==> config.mk <==
export PLATFORM = ihp-sg13g2
export DESIGN_NAME = seq_calculator
export DESIGN_NICKNAME = d
export VERILOG_FILES = /design/src/rtl/seq_calculator.sv
export SDC_FILE = /design/constraint.sdc
export NUM_CORES = 1
export LEC_CHECK = 0
export BUFFER_PORTS_ARGS = -buffer_cell sg13g2_buf_2
export CAP_MARGIN = 20
export CORE_MARGIN = 20
export CORE_UTILIZATION = 25
export DETAILED_ROUTE_END_ITERATION = 6
export PLACE_DENSITY = 0.39
export REMOVE_ABC_BUFFERS = 1
export SYNTH_ARGS = -nofsm -noshare
export SYNTH_HDL_FRONTEND = slang
export SYNTH_SLANG_ARGS = --single-unit
==> constraint.sdc <==
create_clock -name clk -period 1.6 [get_ports clk]
set_input_delay 0 -clock clk [delete_from_list [all_inputs] [get_ports clk]]
set_output_delay 0 -clock clk [all_outputs]
set_load 0.01 [all_outputs]
==> src/rtl/seq_calculator.sv <==
// seq_calculator: clocked, handshaked successor to the 4-bit calculator; mul/div iterate one bit per cycle.
// Defining CALC_FLAGS_EN adds the registered zero/carry outputs.
module seq_calculator #(
   parameter int WIDTH = 4
) (
   input  logic               clk,
   input  logic               rst,
   input  logic               in_valid,
   output logic               in_ready,
   input  logic [WIDTH-1:0]   a,
   input  logic [WIDTH-1:0]   b,
   input  logic [2:0]         oper,
   output logic               out_valid,
   input  logic               out_ready,
   output logic [2*WIDTH-1:0] out,
`ifdef CALC_FLAGS_EN
   output logic               zero,
   output logic               carry,
`endif
   output logic               err
);

   localparam logic [1:0] IDLE = 2'd0;
   localparam logic [1:0] CALC = 2'd1;
   localparam logic [1:0] DONE = 2'd2;

   localparam logic [2:0] OP_ADD = 3'b000;
   localparam logic [2:0] OP_SUB = 3'b001;
   localparam logic [2:0] OP_MUL = 3'b010;
   localparam logic [2:0] OP_DIV = 3'b011;
   localparam logic [2:0] OP_AND = 3'b100;
   localparam logic [2:0] OP_OR  = 3'b101;
   localparam logic [2:0] OP_XOR = 3'b110;
   localparam logic [2:0] OP_NOT = 3'b111;

   localparam int            CW       = $clog2(WIDTH);
   localparam logic [CW-1:0] CNT_LAST = CW'(WIDTH - 1);

   logic [1:0]         state_r;
   logic [WIDTH-1:0]   a_r;
   logic [WIDTH-1:0]   b_r;
   logic [2:0]         op_r;
   logic [2*WIDTH-1:0] work_r;
   logic [CW-1:0]      cnt_r;
   logic [2*WIDTH-1:0] out_r;
   logic               err_r;
   logic               out_valid_r;

   logic [WIDTH:0]     sum_s;
   logic [WIDTH:0]     diff_s;
   logic [2*WIDTH-1:0] res_s;
   logic               res_err_s;
   logic [2*WIDTH-1:0] iter_s;
   logic               b_zero_s;
   logic               long_op_s;

   // Shift-add step: upper half accumulates, lower half holds the remaining multiplier bits.
   function automatic logic [2*WIDTH-1:0] mul_step(input logic [2*WIDTH-1:0] w,
                                                   input logic [WIDTH-1:0]   m);
      logic [WIDTH:0] s;
      s = {1'b0, w[2*WIDTH-1:WIDTH]} + (w[0] ? {1'b0, m} : {(WIDTH+1){1'b0}});
      return {s, w[WIDTH-1:1]};
   endfunction

   // Restoring step: upper half is the partial remainder, lower half shifts dividend out / quotient in.
   function automatic logic [2*WIDTH-1:0] div_step(input logic [2*WIDTH-1:0] w,
                                                   input logic [WIDTH-1:0]   d);
      logic [WIDTH:0] sh;
      logic [WIDTH:0] tr;
      sh = {w[2*WIDTH-1:WIDTH], w[WIDTH-1]};
      tr = sh - {1'b0, d};
      if (!tr[WIDTH]) begin
         return {tr[WIDTH-1:0], w[WIDTH-2:0], 1'b1};
      end else begin
         return {sh[WIDTH-1:0], w[WIDTH-2:0], 1'b0};
      end
   endfunction

   assign in_ready  = (state_r == IDLE);
   assign out_valid = out_valid_r;
   assign out       = out_r;
   assign err       = err_r;
   assign b_zero_s  = (b_r == {WIDTH{1'b0}});
   assign long_op_s = (oper == OP_MUL) || ((oper == OP_DIV) && (b != {WIDTH{1'b0}}));

   // Result selection from the captured operands and the iteration register.
   always_comb begin
      sum_s     = {1'b0, a_r} + {1'b0, b_r};
      diff_s    = {1'b0, a_r} - {1'b0, b_r};
      res_s     = {(2*WIDTH){1'b0}};
      res_err_s = 1'b0;
      case (op_r)
         OP_ADD: res_s = {{(WIDTH-1){1'b0}}, sum_s};
         OP_SUB: res_s = {{(WIDTH-1){diff_s[WIDTH]}}, diff_s};
         OP_MUL: res_s = work_r;
         OP_DIV: begin
            if (b_zero_s) begin
               res_s     = {a_r, {WIDTH{1'b1}}};
               res_err_s = 1'b1;
            end else begin
               res_s     = work_r;
               res_err_s = 1'b0;
            end
         end
         OP_AND:  res_s = {{WIDTH{1'b0}}, a_r & b_r};
         OP_OR:   res_s = {{WIDTH{1'b0}}, a_r | b_r};
         OP_XOR:  res_s = {{WIDTH{1'b0}}, a_r ^ b_r};
         OP_NOT:  res_s = {{WIDTH{1'b0}}, ~a_r};
         default: res_s = {(2*WIDTH){1'b0}};
      endcase
   end

   // Next value of the iteration register while in CALC.
   always_comb begin
      if (op_r == OP_MUL) begin
         iter_s = mul_step(work_r, a_r);
      end else begin
         iter_s = div_step(work_r, b_r);
      end
   end

`ifdef CALC_FLAGS_EN
   logic zero_r;
   logic carry_r;
   logic carry_s;

   assign zero  = zero_r;
   assign carry = carry_r;

   // Carry-out for add, borrow for sub, nothing otherwise.
   always_comb begin
      case (op_r)
         OP_ADD:  carry_s = sum_s[WIDTH];
         OP_SUB:  carry_s = diff_s[WIDTH];
         default: carry_s = 1'b0;
      endcase
   end

   // Flags are loaded on the same edge as out so they stay aligned under backpressure.
   always_ff @(posedge clk) begin
      if (rst) begin
         zero_r  <= 1'b1;
         carry_r <= 1'b0;
      end else if ((state_r == DONE) && !out_valid_r) begin
         zero_r  <= (res_s == {(2*WIDTH){1'b0}});
         carry_r <= carry_s;
      end else begin
         zero_r  <= zero_r;
         carry_r <= carry_r;
      end
   end
`endif

   // Control FSM, operand capture, iteration and result registers.
   always_ff @(posedge clk) begin
      if (rst) begin
         state_r     <= IDLE;
         a_r         <= {WIDTH{1'b0}};
         b_r         <= {WIDTH{1'b0}};
         op_r        <= 3'b000;
         work_r      <= {(2*WIDTH){1'b0}};
         cnt_r       <= {CW{1'b0}};
         out_r       <= {(2*WIDTH){1'b0}};
         err_r       <= 1'b0;
         out_valid_r <= 1'b0;
      end else begin
         case (state_r)
            IDLE: begin
               if (in_valid) begin
                  a_r     <= a;
                  b_r     <= b;
                  op_r    <= oper;
                  cnt_r   <= {CW{1'b0}};
                  work_r  <= {{WIDTH{1'b0}}, (oper == OP_MUL) ? b : a};
                  state_r <= long_op_s ? CALC : DONE;
               end else begin
                  state_r <= IDLE;
               end
            end
            CALC: begin
               work_r <= iter_s;
               cnt_r  <= cnt_r + CW'(1);
               if (cnt_r == CNT_LAST) begin
                  state_r <= DONE;
               end else begin
                  state_r <= CALC;
               end
            end
            DONE: begin
               // First DONE cycle registers the result; afterwards hold until the sink takes it.
               if (!out_valid_r) begin
                  out_r       <= res_s;
                  err_r       <= res_err_s;
                  out_valid_r <= 1'b1;
               end else if (out_ready) begin
                  out_valid_r <= 1'b0;
                  state_r     <= IDLE;
               end else begin
                  out_valid_r <= 1'b1;
               end
            end
            default: begin
               state_r     <= IDLE;
               out_valid_r <= 1'b0;
            end
         endcase
      end
   end

endmodule

==> impl_metrics.tcl, run 1 <==
set metrics [dict create \
    status "completed" \
    cts.sinks 33 \
    critPathCaptureType "flop" \
    ys.flop_type "dfrbpq_1" \
    antenna_left 0 \
    rsz0062_at_grt "no" \
    worstPathMaxFanout 8 \
    wl_metal3_um 5410 \
    swShare_pct 24.2 \
    clkPwrFrac_pct 22.3 \
    synth_seq_cells 33 \
    core_um2 18200 \
    maxCapViolCount 0 \
    hold_path_end "out_valid$_SDFFE_PP0N_" \
    cts_tree "done" \
    worstPathArrival_ps 1450 \
    insertion_delay_ps 230 \
    reg2reg_slack_ps 250 \
    grt_first_pass_wirelength_um 18200 \
    relSlewSlack_pct 89.0 \
    ctsHoldBuffers 11 \
    cts-resized-gates 0 \
    leakage_nw 807 \
    highest_layer "Metal5" \
    p_per_area_nw_per_um2 378 \
    synth_most_common_cell "nand2_1" \
    cts_made_buffers 9 \
    timing.rr.start "b_r[3]$_SDFFE_PP0P_" \
    grt_pass1_vias 2822 \
    ys_warn_count 1 \
    drt_first_iter_violations 79 \
    synth_area_per_cell_um2 13.7 \
    seq_area_frac_synth_pct 33.8 \
    cts_root_buf "buf_4" \
    taps 0 \
    die_y_um 178 \
    required_ps 1700 \
    grt_antenna_before_repair 0 \
    instances_no_fill 437 \
    vias 2555 \
    grtUsageTotal_pct 5.12 \
    fin_crit_sh_pct 84.2 \
    die-area_um2 31800 \
    dr_wl_metal4_um 110 \
    synth_top_area_cell "dfrbpq_1" \
    drcViolationCount 0 \
    fin_util_pct 30.1 \
    drv_fanout 0 \
    detail_route.wl_per_cell_um 25.9 \
    syn_area_um2 4780 \
    wl_metal2_um 5800 \
    dp.cells 410 \
    tightest_slew_ps 275 \
    reg2reg_to "work_r[6]$_SDFFE_PP0P_" \
    tns_ps 0 \
    critPathLaunchType "flop" \
    max_freq_mhz 742 \
    min_path_cells 4 \
    cts_setup_buffers 0 \
    reg2reg_depth 7 \
    routed_wl_um 11300 \
    period_minus_slack_ps 1350 \
    placed_cell_area_um2 5140 \
    vias_per_cell 5.85 \
    hpwl_um 8930 \
    yosys-top-cells-count "nand2_1 (53), a21oi_1 (42), dfrbpq_1 (33), o21ai_1 (33), nor2_1 (30)" \
    hold_viol 0 \
    synth_cells 348 \
    grt_max_degree 9 \
    seq_power_share_pct 58.7 \
    cts_buffer_depth 2 \
    finClkSkew_ps 5.89 \
    internal-power_mw 1.57 \
    netSwitchingPower_mw 0.503 \
    critical_path_class "reg2reg" \
    pwr-share-comb_pct 19.0 \
    dieWidth_um 178 \
    fp-row-count 35 \
    netlist_top_cells_area "dfrbpq_1 (34%), nand2_1 (8.0%), a21oi_1 (8.0%)" \
    nets 447 \
    finalPower_mw 2.08 \
    clk_pin_slew_worst_paths_ps 40 \
    drtPass1Iterations 4 \
    stdcell_area_um2 5490 \
    drv_slew 0 \
    port_buffers 25 \
    place_congestion 0.496 \
    hold_class "in2reg" \
    ir_worst_vdd_v 0.00746 \
    ys_types 34 \
    report.final.setup_viol 0 \
    synth_top_area_share_pct 33.8 \
    gr-total-overflow 0 \
    io_pins 26 \
    start_util_pct 26.2 \
    drive_gt1_share_pct 10.5 \
    cts-htree-levels 3 \
    n_antenna_cell 0 \
    area_growth_pct 14.8 \
    hp-start "out_ready" \
]
## layout by cell type, fill, tap and decap left out
cell type / n
nand2_2: 2
buf_4: 9
a21oi_1: 42
or2_1: 7
dfrbpq_1: 33
inv_2: 2
a22oi_1: 11
nand3b_1: 4
nand2_1: 53
nand2b_1: 11
mux2_1: 16
o21ai_1: 33
nand3_1: 3
nand2b_2: 1
nor4_2: 1
buf_1: 28
nor3_1: 9
tiehi: 33
dlygate4sd3_1: 11
and3_1: 2
a21o_1: 5
xor2_1: 3
nand4_1: 2
buf_2: 26
nor2_1: 30
a221oi_1: 9
xnor2_1: 16
inv_1: 16
a21o_2: 1
nor2b_1: 6
and2_1: 7
nor2b_2: 4
nor4_1: 1
## routing by layer
metal	GRT usage (%)	vias to the layer above
Metal5	0	-
Metal2	11.6	1161
Metal3	9.04	22
Metal4	0.0431	4
Metal1	-	1368
## power groups by stage
stage               sequential (mW)  combinational, mW  clock (mW)
global route                   1.22              0.446       0.534
detailed placement             1.23              0.381           0
global placement               1.24              0.384           0
finish                         1.22              0.396       0.462
CTS                            1.22              0.399       0.490
floorplan                      1.25              0.227           0
## critical path, cell delays in order, from the launching register on
cell	delay, ps
dfrbpq_1	200
buf_1	180
nor2b_1	190
nor3_1	70
a221oi_1	220
a21oi_1	130
mux2_1	160
nand4_1	70
## flip-flops by register name, indices dropped and copies added, names as in the netlist
name,flops
err,1
a_r,4
out_valid,1
op_r,3
b_r,4
state_r,2
out,8
work_r,8
cnt_r,2
## area by class of cell
class                           instances  area (µm²)
Clock buffer                            9         131
Inverter                               11        63.5
Tie cell                               33         240
Fill cell                            1288       12700
Clock inverter                          7        38.1
Timing Repair Buffer                   65         619
Multi-Input combinational cell        279        2790
Sequential cell                        33        1620
## metrics by stage
step | setup WS (ps) | hold slack (ps)
after global placement | 259 | 198
after detailed placement | 263 | 195
after CTS | 258 | 43.4
after floorplan | 403 | 52.7
final | 252 | 60.0
after global routing | 128 | 31.4
## kinds of logic after synthesis
| logic type | after synthesis | share of synthesized area, % |
|---|---|---|
| AO/OA/AOI/OAI | 101 | 21.1 |
| multiplexers | 16 | 6.07 |
| XOR/XNOR | 19 | 5.77 |
| other | 1 | 0.152 |
| buffers and inverters | 35 | 7.82 |
| AND/OR/NAND/NOR | 143 | 25.3 |
| flip-flops | 33 | 33.8 |
## worst max path at each step
stage / from / to / slack (ps) / cells past startpoint
finish: b_r[3]$_SDFFE_PP0P_ / work_r[6]$_SDFFE_PP0P_ / 250 / 7
global route: b_r[3]$_SDFFE_PP0P_ / work_r[6]$_SDFFE_PP0P_ / 130 / 7
CTS: b_r[3]$_SDFFE_PP0P_ / work_r[5]$_SDFFE_PP0P_ / 260 / 7
detailed placement: b_r[3]$_SDFFE_PP0P_ / work_r[5]$_SDFFE_PP0P_ / 260 / 7
global placement: b_r[3]$_SDFFE_PP0P_ / work_r[6]$_SDFFE_PP0P_ / 260 / 7
floorplan: b_r[1]$_SDFFE_PP0P_ / work_r[5]$_SDFFE_PP0P_ / 400 / 6
Power figures use the tool's default switching activity.
==> run 2: changes to the inputs <==
- clock period: 1.6 -> 1.36 ns (I/O delays scaled with it)
==> run 2 against run 1 <==
Net effect: count of clock-buffer cells in the layout unchanged; critical path type unchanged; routed wire length down 0.72%; sequential share of layout area down 0.38 points; register-to-register slack worse by 170 ps; clock skew up 0.78 ps; clock power up 15%; highest routed layer is now Metal4; utilization up 0.43 points.
==> impl_metrics.tcl, run 2 (synthesis gave the netlist of run 1 again) <==
set metrics [dict create \
    status "completed" \
    io_pins 26 \
    grt_pass1_vias 2794 \
    critPathCaptureType "flop" \
    leakage_nw 800 \
    maxCapViolCount 0 \
    fin_crit_sh_pct 94.2 \
    n_antenna_cell 0 \
    hp-start "rst" \
    ir_worst_vdd_v 0.00519 \
    instances_no_fill 446 \
    port_buffers 25 \
    grt_first_pass_wirelength_um 17900 \
    critical_path_class "reg2reg" \
    wl_metal2_um 5730 \
    placed_cell_area_um2 5200 \
    cts_made_buffers 9 \
    fin_util_pct 30.6 \
    reg2reg_slack_ps 80 \
    dr_wl_metal4_um 39 \
    seqCellArea_um2 1620 \
    area_growth_pct 16.5 \
    drt_first_iter_violations 91 \
    dp.cells 418 \
    p_per_area_nw_per_um2 438 \
    fillers 1287 \
    required_ps 1450 \
    cts-htree-levels 3 \
    tightest_slew_ps 281 \
    cts_buffer_depth 2 \
    period_minus_slack_ps 1280 \
    report.final.setup_viol 0 \
    tns_ps 0 \
    timing.rr.start "b_r[1]$_SDFFE_PP0P_" \
    min_path_cells 3 \
    grtUsageTotal_pct 5.08 \
    drtPass1Iterations 4 \
    drcViolationCount 0 \
    final_cell_mix "nand2_1 (53), a21oi_1 (42), o21ai_1 (33), tiehi (33), buf_1 (33)" \
    finalPower_mw 2.44 \
    hold_class "in2reg" \
    taps 0 \
    cts_root_buf "buf_4" \
    worstPathArrival_ps 1370 \
    grt_max_degree 9 \
    multiInputGateArea_um2 2790 \
    hold_viol 0 \
    reg2reg_depth 6 \
    finClkSkew_ps 6.68 \
    die_y_um 178 \
    insertion_delay_ps 230 \
    worstPathMaxFanout 7 \
    dieWidth_um 178 \
    cts.sinks 33 \
    fp-row-count 35 \
    hpwl_um 9120 \
    place_congestion 0.495 \
    dp_slack_ps 49.2 \
    fin_ws_ps 79.2 \
    vias 2557 \
    wl_metal3_um 5480 \
    drive_gt1_share_pct 11.7 \
    gr-total-overflow 0 \
    nets 456 \
    final_common_cell "nand2_1" \
    vias_per_cell 5.73 \
    detail_route.wl_per_cell_um 25.2 \
    antenna_left 0 \
    grt_antenna_before_repair 0 \
    routed_wl_um 11300 \
    rsz0062_at_grt "no" \
    max_freq_mhz 781 \
    cts_tree "done" \
    core_um2 18200 \
    critPathLaunchType "flop" \
    start_util_pct 26.2 \
    drv_slew 0 \
    drv_fanout 0 \
    stdcell_area_um2 5570 \
    relSlewSlack_pct 88.8 \
    hold_path_end "work_r[5]$_SDFFE_PP0P_" \
    clk_pin_slew_worst_paths_ps 40 \
    whs_ps 37.1 \
    reg2reg_to "work_r[7]$_SDFFE_PP0P_" \
    die-area_um2 31800 \
]
run 2: cell count changes in the layout (fill, tap and decap cells not counted), sizes merged:
cell / delta
buf: +9
run 2: power breakdown:
part	switching, mW	internal, mW	total (mW)
clock	0.274	0.258	0.533
sequential	0.0450	1.39	1.44
combinational	0.263	0.206	0.469
run 2: worst max path at each step:
stage	startpoint	endpoint	depth (start not counted)
2_1_floorplan	b_r[1]$_SDFFE_PP0P_	work_r[5]$_SDFFE_PP0P_	6
5_1_grt	b_r[2]$_SDFFE_PP0P_	work_r[6]$_SDFFE_PP0P_	6
4_1_cts	b_r[1]$_SDFFE_PP0P_	work_r[7]$_SDFFE_PP0P_	6
6_report	b_r[1]$_SDFFE_PP0P_	work_r[7]$_SDFFE_PP0P_	6
3_3_place_gp	b_r[1]$_SDFFE_PP0P_	work_r[7]$_SDFFE_PP0P_	6
3_5_place_dp	b_r[1]$_SDFFE_PP0P_	work_r[7]$_SDFFE_PP0P_	6
run 2: routing by layer:
metal   GRT usage [%]  share of wire, %
Metal5              0                 0
Metal4              0              0.35
Metal3           9.01                49
Metal2           11.6                51
run 2: cell type report:
type / count / share of cell area (%)
tie: 33 / 4.30
clock buffer: 9 / 2.35
sequential: 33 / 29.1
timing repair buffer: 74 / 12.4
multi-input combinational: 279 / 50.1
clock inverter: 7 / 0.684
inverter: 11 / 1.14
run 2: what timing repair did:
item,in CTS,in global routing
resized for setup,0,4
setup endpoints to repair,0,7
hold buffers,11,0
setup buffers,0,1
hold endpoints to repair,11,0
run 2: worst max-delay path, stage by stage, from the launching register on:
cell	delay [ps]
dfrbpq_2	230
nand2b_2	130
a21o_2	170
o21ai_1	180
xnor2_1	140
mux2_1	180
o21ai_1	100
==> run 3: changes to the inputs <==
- REMOVE_ABC_BUFFERS: 1 -> unset
==> run 3 against run 2 <==
Net effect: critical path type unchanged; register-to-register slack better by 40 ps; critical path depth is 1 higher; fmax is 3.3% higher; final area is 0.33% higher; final cell count is 0.45% higher; combinational power is 0.9% higher; hold slack worse by 0.60 ps; non-clock buffer count is 2 higher; clock power is 0.9% higher; flip-flop and latch count stayed put; global-route usage is 0.060 points lower; utilization is 0.10 points higher.
==> impl_metrics.tcl, run 3 (synthesis gave the netlist of run 1 again) <==
set metrics [dict create \
    port_buffers 25 \
    tns_ps 0 \
    place_congestion 0.503 \
    cts_tree "done" \
    relSlewSlack_pct 90.0 \
    taps 0 \
    hold_viol 0 \
    antenna_left 0 \
    drtPass1Iterations 4 \
    area_growth_pct 16.8 \
    timing.rr.start "work_r[5]$_SDFFE_PP0P_" \
    instances_no_fill 448 \
    core_um2 18200 \
    vias 2579 \
    reg2reg_to "work_r[4]$_SDFFE_PP0P_" \
    finClkSkew_ps 10.7 \
    fillers 1275 \
    start_util_pct 26.2 \
    critPathLaunchType "flop" \
    fin_ws_ps 120 \
    routed_wl_um 11200 \
    grt_antenna_before_repair 0 \
    tightest_slew_ps 252 \
    drv_slew 0 \
    drive_gt1_share_pct 10.9 \
    hp-start "rst" \
    fin_crit_sh_pct 91.1 \
    cts_root_buf "buf_4" \
    die-area_um2 31800 \
    hold_class "in2reg" \
    final_cell_mix "nand2_1 (53), a21oi_1 (42), buf_1 (37)" \
    dp.cells 421 \
    reg2reg_slack_ps 120 \
    detail_route.wl_per_cell_um 25.1 \
    dp_slack_ps 122 \
    vias_per_cell 5.76 \
    critPathCaptureType "flop" \
    gr-total-overflow 0 \
    p_per_area_nw_per_um2 438 \
    cts_made_buffers 9 \
    cts_setup_buffers 0 \
    reg2reg_depth 7 \
    fp-row-count 35 \
    dieWidth_um 178 \
    maxCapViolCount 0 \
    clk_pin_slew_worst_paths_ps 40 \
    n_antenna_cell 0 \
    ir_worst_vdd_v 0.00300 \
    worstPathMaxFanout 6 \
    required_ps 1460 \
    insertion_delay_ps 230 \
    grt_max_degree 9 \
    max_freq_mhz 807 \
    drcViolationCount 0 \
    io_pins 26 \
    report.final.setup_viol 0 \
    final_common_cell "nand2_1" \
    grt_first_pass_wirelength_um 17700 \
    cts.sinks 33 \
    min_path_cells 3 \
    cts-htree-levels 3 \
    multiInputGateArea_um2 2790 \
    period_minus_slack_ps 1240 \
    leakage_nw 803 \
    drv_fanout 0 \
    drt_first_iter_violations 79 \
    die_y_um 178 \
    rsz0062_at_grt "no" \
    fin_util_pct 30.7 \
    grt_pass1_vias 2701 \
    status "completed" \
    hold_path_end "work_r[5]$_SDFFE_PP0P_" \
    cts_buffer_depth 2 \
    worstPathArrival_ps 1340 \
    critical_path_class "reg2reg" \
    nets 458 \
    hpwl_um 9120 \
    finalPower_mw 2.45 \
    seqCellArea_um2 1620 \
    grtUsageTotal_pct 5.02 \
]
[run 3: cell types whose count changed in the layout (fill, tap and decap cells not counted)]
cell	delta
nor2b_2	-1
buf_1	+4
nor2b_1	+1
buf_4	+2
buf_2	-4
[run 3: area by class of cell]
cell class,count,share of cell area [%]
clock buffers,9,2.34
clock inverters,7,0.682
inverters,11,1.14
multi-input cells,279,49.8
flip-flops and latches,33,29.0
tie cells,33,4.29
repair buffers,76,12.8
[run 3: report_power, final]
group,internal [mW],total [mW],switching (mW)
clock network,0.258,0.538,0.279
logic,0.208,0.473,0.264
registers,1.39,1.44,0.0447
total,1.86,2.45,0.588
[run 3: routing by layer]
metal   vias to the layer above  routed length, µm  GRT usage [%]
Metal4                        0                190              0
Metal3                       39               5420           8.86
Metal2                     1158               5610           11.5
Metal5                        -                  0              0
Metal1                     1382                  -              -
[run 3: worst max path at each step]
stage / endpoint / slack, ps / from / depth (start not counted)
floorplan: work_r[5]$_SDFFE_PP0P_ / 200 / b_r[0]$_SDFFE_PP0P_ / 7
detailed placement: work_r[4]$_SDFFE_PP0P_ / 120 / b_r[0]$_SDFFE_PP0P_ / 7
CTS: work_r[4]$_SDFFE_PP0P_ / 80 / b_r[0]$_SDFFE_PP0P_ / 7
global placement: work_r[4]$_SDFFE_PP0P_ / 100 / b_r[0]$_SDFFE_PP0P_ / 7
finish: work_r[4]$_SDFFE_PP0P_ / 120 / work_r[5]$_SDFFE_PP0P_ / 7
global route: work_r[6]$_SDFFE_PP0P_ / 30 / b_r[1]$_SDFFE_PP0P_ / 6
[run 3: timing repair]
action,4_1_cts,5_1_grt
resized for setup,0,1
endpoints found under the setup margin,0,2
hold buffers,11,0
endpoints found under the hold margin,11,0
[run 3: metrics by stage]
stage	hold slack [ps]	area, µm²
after global placement	198	5240
after global routing	26.0	5590
final	36.5	5590
after detailed placement	197	5240
after floorplan	106	5020
after CTS	28.7	5590
[run 3: worst max-delay path, cell delays in order (launching register included)]
cell,delay [ps]
dfrbpq_1,270
buf_1,170
inv_1,70
a221oi_1,230
nor2_1,90
o21ai_1,50
nand3b_1,140
a22oi_1,100
